--- src/rtl/mram_arb_ctrl_pkg.sv ---
// Shared types and constants for the MRAM two-requester arbiter/sequencer.
// Pin idle levels are also the reset levels of the array interface.
package mram_arb_ctrl_pkg;

   typedef enum logic [1:0] {
      ST_IDLE,
      ST_ACCESS,
      ST_WAIT,
      ST_TURN
   } state_e;

   localparam int DATA_W = 16;
   localparam int BE_LO  = 0;
   localparam int BE_HI  = 1;
   localparam int STAT_W = 32;

   // Array pins at rest: deselected, read direction, both byte lanes off, dq released
   localparam logic EN_IDLE   = 1'b0;
   localparam logic WE_IDLE   = 1'b1;
   localparam logic BYTE_IDLE = 1'b1;
   localparam logic OE_IDLE   = 1'b0;

   typedef struct packed {
      logic       we;
      logic [1:0] be;
      logic       port;
   } cmd_t;

   function automatic logic [DATA_W-1:0] be_mask(input logic [1:0] be);
      return {{8{be[BE_HI]}}, {8{be[BE_LO]}}};
   endfunction

   function automatic logic [STAT_W-1:0] sat_inc(input logic [STAT_W-1:0] v);
      return (&v) ? v : v + STAT_W'(1);
   endfunction

endpackage

--- src/rtl/mram_rr_arb2.sv ---
// Two-way round-robin winner selection. The pointer holds the last granted
// port; with both requesting, the other port wins.
module mram_rr_arb2 (
   input  logic       clk,
   input  logic       rst,
   input  logic       en,
   input  logic [1:0] req,
   output logic [1:0] gnt
);

   logic last_q;

   always_comb begin
      gnt = 2'b00;
      if (en) begin
         if (&req) gnt = last_q ? 2'b01 : 2'b10;
         else      gnt = req;
      end
   end

   // Reset to port 1 so port 0 wins the first conflict
   always_ff @(posedge clk) begin
      if (rst)       last_q <= 1'b1;
      else if (|gnt) last_q <= gnt[1];
   end

endmodule

--- src/rtl/mram_arb_ctrl.sv ---
// Arbiter and pin sequencer for the 16-bit MRAM array: IDLE -> ACCESS -> (WAIT -> TURN) -> IDLE.
// Define MRAM_ARB_CTRL_STATS_EN to add saturating read/write/conflict counters.
module mram_arb_ctrl
   import mram_arb_ctrl_pkg::*;
#(
   parameter int ADDR_WIDTH = 20,
   parameter int RD_LAT     = 1
) (
   input  logic                  clk,
   input  logic                  rst,
   input  logic                  req0_valid,
   output logic                  req0_ready,
   input  logic                  req0_we,
   input  logic [1:0]            req0_be,
   input  logic [ADDR_WIDTH-1:0] req0_addr,
   input  logic [DATA_W-1:0]     req0_wdata,
   input  logic                  req1_valid,
   output logic                  req1_ready,
   input  logic                  req1_we,
   input  logic [1:0]            req1_be,
   input  logic [ADDR_WIDTH-1:0] req1_addr,
   input  logic [DATA_W-1:0]     req1_wdata,
   output logic                  rsp0_valid,
   output logic [DATA_W-1:0]     rsp0_rdata,
   output logic                  rsp1_valid,
   output logic [DATA_W-1:0]     rsp1_rdata,
   output logic                  mram_enable,
   output logic                  mram_write_en,
   output logic                  mram_lb_enable,
   output logic                  mram_ub_enable,
   output logic [ADDR_WIDTH-1:0] mram_addr,
   output logic [DATA_W-1:0]     mram_dq_out,
   output logic                  mram_dq_oe,
   input  logic [DATA_W-1:0]     mram_dq_in
`ifdef MRAM_ARB_CTRL_STATS_EN
   ,
   output logic [STAT_W-1:0]     stat_rd_cnt,
   output logic [STAT_W-1:0]     stat_wr_cnt,
   output logic [STAT_W-1:0]     stat_conflict_cnt
`endif
);

   state_e                state_q, state_d;
   cmd_t                  cmd_q;
   logic [1:0]            gnt;
   logic                  arb_en;
   logic                  xfer;
   logic                  sel;
   logic                  sel_we;
   logic [1:0]            sel_be;
   logic [ADDR_WIDTH-1:0] sel_addr;
   logic [DATA_W-1:0]     sel_wdata;
   logic [RD_LAT:0]       vld_pipe;
   logic [DATA_W-1:0]     rd_cap_q;
   logic                  rd_done;
   logic                  rsp_fire;

   // Arbitration is only open in IDLE and never while reset is held
   assign arb_en = (state_q == ST_IDLE) && !rst;

   mram_rr_arb2 u_arb (
      .clk (clk),
      .rst (rst),
      .en  (arb_en),
      .req ({req1_valid, req0_valid}),
      .gnt (gnt)
   );

   assign req0_ready = gnt[0];
   assign req1_ready = gnt[1];
   assign xfer       = |gnt;
   assign sel        = gnt[1];
   assign sel_we     = sel ? req1_we    : req0_we;
   assign sel_be     = sel ? req1_be    : req0_be;
   assign sel_addr   = sel ? req1_addr  : req0_addr;
   assign sel_wdata  = sel ? req1_wdata : req0_wdata;

   always_comb begin
      state_d  = state_q;
      rd_done  = 1'b0;
      rsp_fire = 1'b0;
      case (state_q)
         ST_IDLE:   if (xfer) state_d = ST_ACCESS;
         ST_ACCESS: state_d = cmd_q.we ? ST_IDLE : ST_WAIT;
         ST_WAIT: begin
            if (vld_pipe[RD_LAT]) begin
               rd_done = 1'b1;
               state_d = ST_TURN;
            end
         end
         ST_TURN: begin
            rsp_fire = 1'b1;
            state_d  = ST_IDLE;
         end
         default:   state_d = ST_IDLE;
      endcase
   end

   // vld_pipe[k] marks the k-th cycle after a read access; bit RD_LAT is the capture cycle
   always_ff @(posedge clk) begin
      if (rst) begin
         state_q  <= ST_IDLE;
         cmd_q    <= '0;
         vld_pipe <= '0;
         rd_cap_q <= '0;
      end else begin
         state_q  <= state_d;
         vld_pipe <= {vld_pipe[RD_LAT-1:0], xfer & ~sel_we};
         if (xfer)    cmd_q    <= '{we: sel_we, be: sel_be, port: sel};
         if (rd_done) rd_cap_q <= mram_dq_in & be_mask(cmd_q.be);
      end
   end

   // Pins are loaded straight from the winning request, so ACCESS lasts exactly one cycle
   always_ff @(posedge clk) begin
      if (rst || !xfer) begin
         mram_enable    <= EN_IDLE;
         mram_write_en  <= WE_IDLE;
         mram_lb_enable <= BYTE_IDLE;
         mram_ub_enable <= BYTE_IDLE;
         mram_addr      <= '0;
         mram_dq_out    <= '0;
         mram_dq_oe     <= OE_IDLE;
      end else begin
         mram_enable    <= 1'b1;
         mram_write_en  <= ~sel_we;
         mram_lb_enable <= ~sel_be[BE_LO];
         mram_ub_enable <= ~sel_be[BE_HI];
         mram_addr      <= sel_addr;
         mram_dq_out    <= sel_we ? sel_wdata : '0;
         mram_dq_oe     <= sel_we;
      end
   end

   always_ff @(posedge clk) begin
      if (rst) begin
         rsp0_valid <= 1'b0;
         rsp1_valid <= 1'b0;
         rsp0_rdata <= '0;
         rsp1_rdata <= '0;
      end else begin
         rsp0_valid <= rsp_fire && !cmd_q.port;
         rsp1_valid <= rsp_fire &&  cmd_q.port;
         if (rsp_fire && !cmd_q.port) rsp0_rdata <= rd_cap_q;
         if (rsp_fire &&  cmd_q.port) rsp1_rdata <= rd_cap_q;
      end
   end

`ifdef MRAM_ARB_CTRL_STATS_EN
   always_ff @(posedge clk) begin
      if (rst) begin
         stat_rd_cnt       <= '0;
         stat_wr_cnt       <= '0;
         stat_conflict_cnt <= '0;
      end else begin
         if (xfer && !sel_we) stat_rd_cnt <= sat_inc(stat_rd_cnt);
         if (xfer &&  sel_we) stat_wr_cnt <= sat_inc(stat_wr_cnt);
         if (state_q == ST_IDLE && req0_valid && req1_valid)
            stat_conflict_cnt <= sat_inc(stat_conflict_cnt);
      end
   end
`endif

endmodule

--- config.mk ---
export PLATFORM = ihp-sg13g2
export DESIGN_NAME = mram_arb_ctrl
export DESIGN_NICKNAME = d
export VERILOG_FILES = /design/src/rtl/mram_arb_ctrl_pkg.sv /design/src/rtl/mram_rr_arb2.sv /design/src/rtl/mram_arb_ctrl.sv
export SDC_FILE = /design/constraint.sdc
export NUM_CORES = 1
export LEC_CHECK = 0
export ABC_CLOCK_PERIOD_IN_PS = 1540
export BUFFER_PORTS_ARGS = -buffer_cell sg13g2_buf_2
export CAP_MARGIN = 20
export CORE_MARGIN = 24
export CORE_UTILIZATION = 54
export CTS_CLUSTER_DIAMETER = 150
export CTS_CLUSTER_SIZE = 7
export DETAILED_ROUTE_END_ITERATION = 7
export PLACE_DENSITY = 0.9
export SLEW_MARGIN = 20
export SYNTH_ARGS = -nofsm -noshare
export SYNTH_HDL_FRONTEND = slang
export SYNTH_SLANG_ARGS = --single-unit
export TNS_END_PERCENT = 10
--- constraint.sdc ---
create_clock -name clk -period 1.54 [get_ports clk]
set_input_delay 0.231 -clock clk [delete_from_list [all_inputs] [get_ports clk]]
set_output_delay 0.231 -clock clk [all_outputs]
set_load 0.03 [all_outputs]
==> run summary, run 1 <==
status: finished with violations
failing checks: max-fanout violations
n_taps: 0
Final GP Congestion: 0.595
syn_area_per_cell: 17.6 um2
end of the worst hold path: rsp1_rdata[0]
pin count of the biggest net entering global routing: 17
Final period util: 0.933
Metal3 wire length: 8.64 mm
Synth area leader: dfrbpq_1
hold depth: 2
Detailed Place HPWL: 15.9 mm
r2r endpoint: mram_dq_out[10]
post-synthesis xor/xnor area fraction: 0
WL/cell: 25.2 um
Initial DRC Count: 219
Leak: 0.247 uW
core area: 13500 um2
Die X: 167 um
Reg area: 4900 um2
mux cell area share after synthesis: 0.00236
Sequential Power Share: 0.662
max-fanout violation count: 1
Peak Freq: 696 MHz
routed wl Metal4: 559 um
area post-placement: 10100 um2
row count: 30
post-route ant nets: 0
Layout Nets: 848
area of the multi-input gates: 2490 um2
Synth area leaders: dfrbpq_1 (64%), nand2_1 (12%), a21oi_1 (10%), nand3_1 (5.9%), buf_1 (2.7%)
part of the power in combinational logic: 0.077
PnR Total Power: 5470 uW
Slew Limit Fails: 0
final instance area: 10600 um2
IO Count: 175
Switching Fraction: 0.165
CTS H-tree lvls: 4
share of cells above drive strength 1: 0.263
Fin. Hold Viols: 0
share of the synthesized area in the top cell type: 0.636
antenna diode count: 0
Clock Tree Root: buf_4
initial antenna violation count: 0
Slew @ Worst Pin: 369 ps
final wirelength: 19.1 mm
arrival time at the worst endpoint: 1210 ps
largest family of logic cells by synthesized area: simple AND/OR/NAND/NOR gates
IO Port Bufs: 174
vias in the first global route: 4017
clock sink count: 100
Setup violations, final: 0
vias after detailed routing: 3944
post-placement worst setup slack: 175 ps
Internal Power: 4570 uW
# hold bufs at CTS: 0
sequential fraction of the synthesis area: 0.636
Synth cell types: 23
Hold Path Origin: rst
pwr/cell area: 515 nW/um2
WP data required: 1310 ps
Worst path slowest cell: dfrbpq_1
Final Instance Count excl. Fillers: 760
reg2reg start: state_q[0]
Clock Latency Late Sink: 340 ps
Final Critical Period: 1440 ps
area delta synth->final: 37.9%
TritonRoute pass-1 iters: 4
Clock power frac: 0.261
Rel. slew slack: 0.853
CP startpoint kind: register
delay of the slowest cell on the worst path: 230 ps
min-delay worst type: in -> reg
GR Util All Layers: 0.0919
Initial Util: 0.571
vias per inst: 5.19
Die ar.: 28000 um2
Critical Path, Cell by Cell: nor3_2 -> nand3_1 -> buf_4 -> inv_4 -> buf_8 -> buf_2
Worst Reg-to-Reg Cells: 9
drc violations: 0
family with the most delay on the worst path: buffers and inverters
Vert. Die Dim: 167 um
CTS tree: built
complex-gate fraction of the synthesized area: 0.115
slack of the worst reg-to-reg path: 150 ps
Crit. End Element: primary output
Max IR drop VDD: 0.0108 V
CP max FO: 8
simple-gate share of the synthesized area: 0.206
CP bufs+invs: 4
clk buf depth: 2
crit path kind: reg -> out
Fillers: 567
Mapped Cells: 438
wl on Metal2: 9.90 mm
Ys Warns: 1
cts bufs inserted: 17
Max-Cap Viols: 0
clock slew at reported path FFs: 40 ps
net switching power: 902 uW
dpl cells: 727
first-pass GRT wire length: 28.6 mm
total global routing overflow: 0
skew final: 4.13 ps
post-route setup slack: 103 ps
Post-Syn Area: 7700 um2
flops & latches, synth: 100
## how the worst max path moves through the flow
stage                     from      endpoint  slack (ps)  cells past startpoint
global placement           rst    rsp0_valid         230                      7
detailed placement         rst  mram_addr[9]         170                      8
global route        state_q[1]    req1_ready          -1                      6
floorplan           state_q[0]  mram_addr[0]         540                      7
finish              state_q[1]    req1_ready         100                      6
CTS                 state_q[0]    req1_ready          40                      5
## cells by family after synthesis
group	Yosys count
compound gates	95
buf+inv	41
flops	100
mux	1
other cells	1
simple gates	200
## sequential cells by signal (all words and copies together) (netlist names), 2 cells and up
signal       flops
rd_cap_q        16
mram_dq_out     16
state_q          2
rsp0_rdata      16
vld_pipe         2
cmd_q            4
rsp1_rdata      16
mram_addr       20
## power by group through the flow
stage                     sequential, uW  clock [uW]  combinational, uW
after detailed placement            3660           0                408
final                               3620        1430                423
after floorplan                     3720           0                150
after CTS                           3620        1460                411
after global placement              3660           0                396
after global routing                3630        1560                461
## routing by layer
layer | part of all wire | GRT usage | vias to the layer above
Metal1 | - | - | 2072
Metal2 | 0.52 | 0.231 | 1759
Metal3 | 0.45 | 0.146 | 110
Metal4 | 0.029 | 0 | 3
Metal5 | 0.00094 | 0 | -
## Yosys cell counts
| cell type | n |
|---|---|
| dfrbpq_1 | 100 |
| nand3_1 | 50 |
| inv_2 | 1 |
| nor3_2 | 1 |
| buf_1 | 29 |
| buf_2 | 5 |
| or2_1 | 2 |
| a21oi_1 | 88 |
| nor2_1 | 7 |
| a221oi_1 | 3 |
| inv_1 | 5 |
| nand2b_1 | 3 |
| tiehi | 1 |
| nor2b_1 | 1 |
| and3_1 | 3 |
| o21ai_1 | 2 |
| nor2_2 | 1 |
| buf_4 | 1 |
| a21o_1 | 2 |
| mux2_1 | 1 |
| and2_1 | 1 |
| nand2_1 | 129 |
| nor3_1 | 2 |
## area by class of cell
cell class	count	area share
flip-flops and latches	100	0.461
multi-input cells	296	0.235
repair buffers	229	0.189
tie cells	100	0.0683
clock buffers	17	0.0369
clock inverters	12	0.00615
inverters	6	0.00359
## layout by cell type (no fill, tap or decap)
cell | Yosys | routed
nand2_1 | 129 | 129
nand3_1 | 50 | 50
a221oi_1 | 3 | 3
and2_1 | 1 | 1
nor2_1 | 7 | 7
o21ai_1 | 2 | 2
buf_4 | 1 | 2
dfrbpq_1 | 100 | 100
tiehi | 1 | 100
inv_4 | 0 | 1
nor2_2 | 1 | 1
nor2b_1 | 1 | 1
buf_1 | 29 | 49
a21o_1 | 2 | 2
nor3_2 | 1 | 1
inv_1 | 5 | 17
a21oi_1 | 88 | 88
buf_8 | 0 | 17
buf_2 | 5 | 178
or2_1 | 2 | 2
nand2b_1 | 3 | 3
and3_1 | 3 | 3
nor3_1 | 2 | 2
mux2_1 | 1 | 1
## through the flow
step	TNS [ps]	util	hold slack, ps
finish	0	0.787	47.2
CTS	0	0.784	35.1
global route	-1.05	0.787	24.8
detailed placement	0	0.750	264
global placement	0	0.750	249
floorplan	0	-	246
## repair_timing
| action | 4_1_cts | 5_1_grt |
|---|---|---|
| endpoints found under the setup margin | 1 | 1 |
| hold endpoints to repair | 0 | 0 |
| setup buffers | 1 | 3 |
| pin swaps | 1 | 2 |
| resized for setup | 0 | 1 |
Note: power is estimated with default switching activity, not from simulation.
==> run 2, diff against run 1 <==
--- a/config.mk
+++ b/config.mk
@@ -11,9 +11,9 @@
 export CORE_MARGIN = 24
 export CORE_UTILIZATION = 54
 export CTS_CLUSTER_DIAMETER = 150
-export CTS_CLUSTER_SIZE = 7
 export DETAILED_ROUTE_END_ITERATION = 7
 export PLACE_DENSITY = 0.9
+export RECOVER_POWER = 100
 export SLEW_MARGIN = 20
 export SYNTH_ARGS = -nofsm -noshare
 export SYNTH_HDL_FRONTEND = slang
==> run 2 against run 1 <==
  * The flow still finishes with violations (max-fanout violations)
  * Routed wire length shrank 0.41%
  * Setup slack gained 0.80 ps
  * Non-clock buffer count is the same
  * Clock skew grew 0.57 ps
  * Global-route usage is the same
  * Clock-buffer cell count is the same
  * Critical path depth is the same
  * Critical endpoint unchanged
  * Largest cell class unchanged
==> run summary, run 2 (synthesis gave the netlist of run 1 again) <==
failing checks: max-fanout violations
total global routing overflow: 0
n_taps: 0
Die ar.: 28000 um2
routed wl Metal4: 517 um
CP max FO: 8
skew final: 4.69 ps
first-pass GRT wire length: 28.6 mm
commonest non-fill, non-tap cells in the layout: nand2_1 (129), buf_1 (126), buf_2 (101), dfrbpq_1 (100), tiehi (100)
Initial DRC Count: 226
reg2reg start: state_q[1]
clk buf depth: 2
min-delay worst type: in -> reg
row count: 30
TritonRoute pass-1 iters: 4
area delta synth->final: 36.0%
Clock Tree Root: buf_4
Peak Freq: 696 MHz
Setup violations, final: 0
commonest non-fill, non-tap cell in the layout: nand2_1
CTS H-tree lvls: 4
Leak: 0.244 uW
GR Util All Layers: 0.0919
Final Critical Period: 1440 ps
PnR Total Power: 5460 uW
worst setup path start: state_q[1]
# hold bufs at CTS: 0
max reg flops: 20
Fin. Hold Viols: 0
Detailed Place HPWL: 15.9 mm
r2r endpoint: mram_dq_out[10]
vias in the first global route: 4017
pin count of the biggest net entering global routing: 17
Max-Cap Viols: 0
Slew @ Worst Pin: 366 ps
drc violations: 0
initial antenna violation count: 0
Final period util: 0.932
hold depth: 3
Slew Limit Fails: 0
Final GP Congestion: 0.595
CP startpoint kind: register
Die X: 167 um
max-fanout violation count: 1
Crit. End Element: primary output
Metal3 wire length: 8.69 mm
wl on Metal2: 9.82 mm
cts bufs inserted: 17
share of cells above drive strength 1: 0.161
post-route ant nets: 0
Reg with most FFs: mram_addr
Layout Nets: 848
Initial Util: 0.571
Worst Reg-to-Reg Cells: 9
Clock Latency Late Sink: 340 ps
final wirelength: 19.0 mm
pwr/cell area: 521 nW/um2
clock slew at reported path FFs: 40 ps
dpl cells: 727
status: finished with violations
Vert. Die Dim: 167 um
antenna diode count: 0
Hold Path Origin: req1_addr[5]
CTS tree: built
end of the worst hold path: mram_addr[5]
IO Port Bufs: 174
Final Instance Count excl. Fillers: 760
WP data required: 1310 ps
core area: 13500 um2
slack of the worst reg-to-reg path: 140 ps
IO Count: 175
WL/cell: 25.0 um
vias per inst: 5.22
Rel. slew slack: 0.854
vias after detailed routing: 3968
arrival time at the worst endpoint: 1200 ps
crit path kind: reg -> out
clock sink count: 100
Max IR drop VDD: 0.0107 V
==> run 2: changes by cell type in the layout (fill, tap and decap cells not counted) <==
cell    delta
nor2_2     -1
buf_1     +77
nor2_1     +1
buf_2     -77
==> run 2: worst max-delay path by stage <==
| stage | to | slack (ps) |
|---|---|---|
| final | req1_ready | 100 |
| after global placement | rsp0_valid | 230 |
| after CTS | req1_ready | 40 |
| after detailed placement | mram_addr[9] | 170 |
| after floorplan | mram_addr[0] | 540 |
| after global routing | req1_ready | -0.7 |
==> run 2: metrics by stage <==
| step | hold WS, ps | utilization | setup WS (ps) | area, um2 | setup TNS, ps |
|---|---|---|---|---|---|
| 2_1_floorplan | 246 | - | 538 | 8420 | 0 |
| 3_3_place_gp | 249 | 0.750 | 228 | 10100 | 0 |
| 3_5_place_dp | 264 | 0.750 | 175 | 10100 | 0 |
| 4_1_cts | 35.1 | 0.784 | 37.4 | 10600 | 0 |
| 5_1_grt | 34.2 | 0.776 | -0.690 | 10500 | -0.690 |
| 6_report | 62.2 | 0.776 | 104 | 10500 | 0 |
==> run 2: what timing repair did <==
| item | 4_1_cts | 5_1_grt |
|---|---|---|
| cloned | 0 | 0 |
| setup buffers | 1 | 3 |
| endpoints found under the setup margin | 1 | 1 |
| gates resized for setup | 0 | 1 |
| endpoints found under the hold margin | 0 | 0 |
| pin swaps | 1 | 2 |
==> run 2: critical path, cell delays in order (launching register included) <==
cell and delay (ps):
dfrbpq_1 230, nor3_2 150, nand3_1 120, buf_4 110, inv_4 60, buf_8 90
buf_2 110
==> run 2: layout make-up <==
| class | count | area (um2) |
|---|---|---|
| flip-flops and latches | 100 | 4900 |
| fillers | 605 | 3020 |
| multi-input cells | 296 | 2490 |
| repair buffers | 229 | 1870 |
| tie cells | 100 | 726 |
| clock buffers | 17 | 392 |
| clock inverters | 12 | 65.3 |
| inverters | 6 | 38.1 |
==> run 2: where the power goes <==
group / internal, uW / switching (uW)
Clock: 808 / 621
Sequential: 3600 / 19.3
Combinational: 144 / 263
Total: 4560 / 903
==> run 2: metal layers <==
layer,vias up,GRT usage,share of wire
Metal3,124,0.146,0.46
Metal1,2073,-,-
Metal5,-,0,0.00021
Metal4,2,0,0.027
Metal2,1769,0.231,0.52
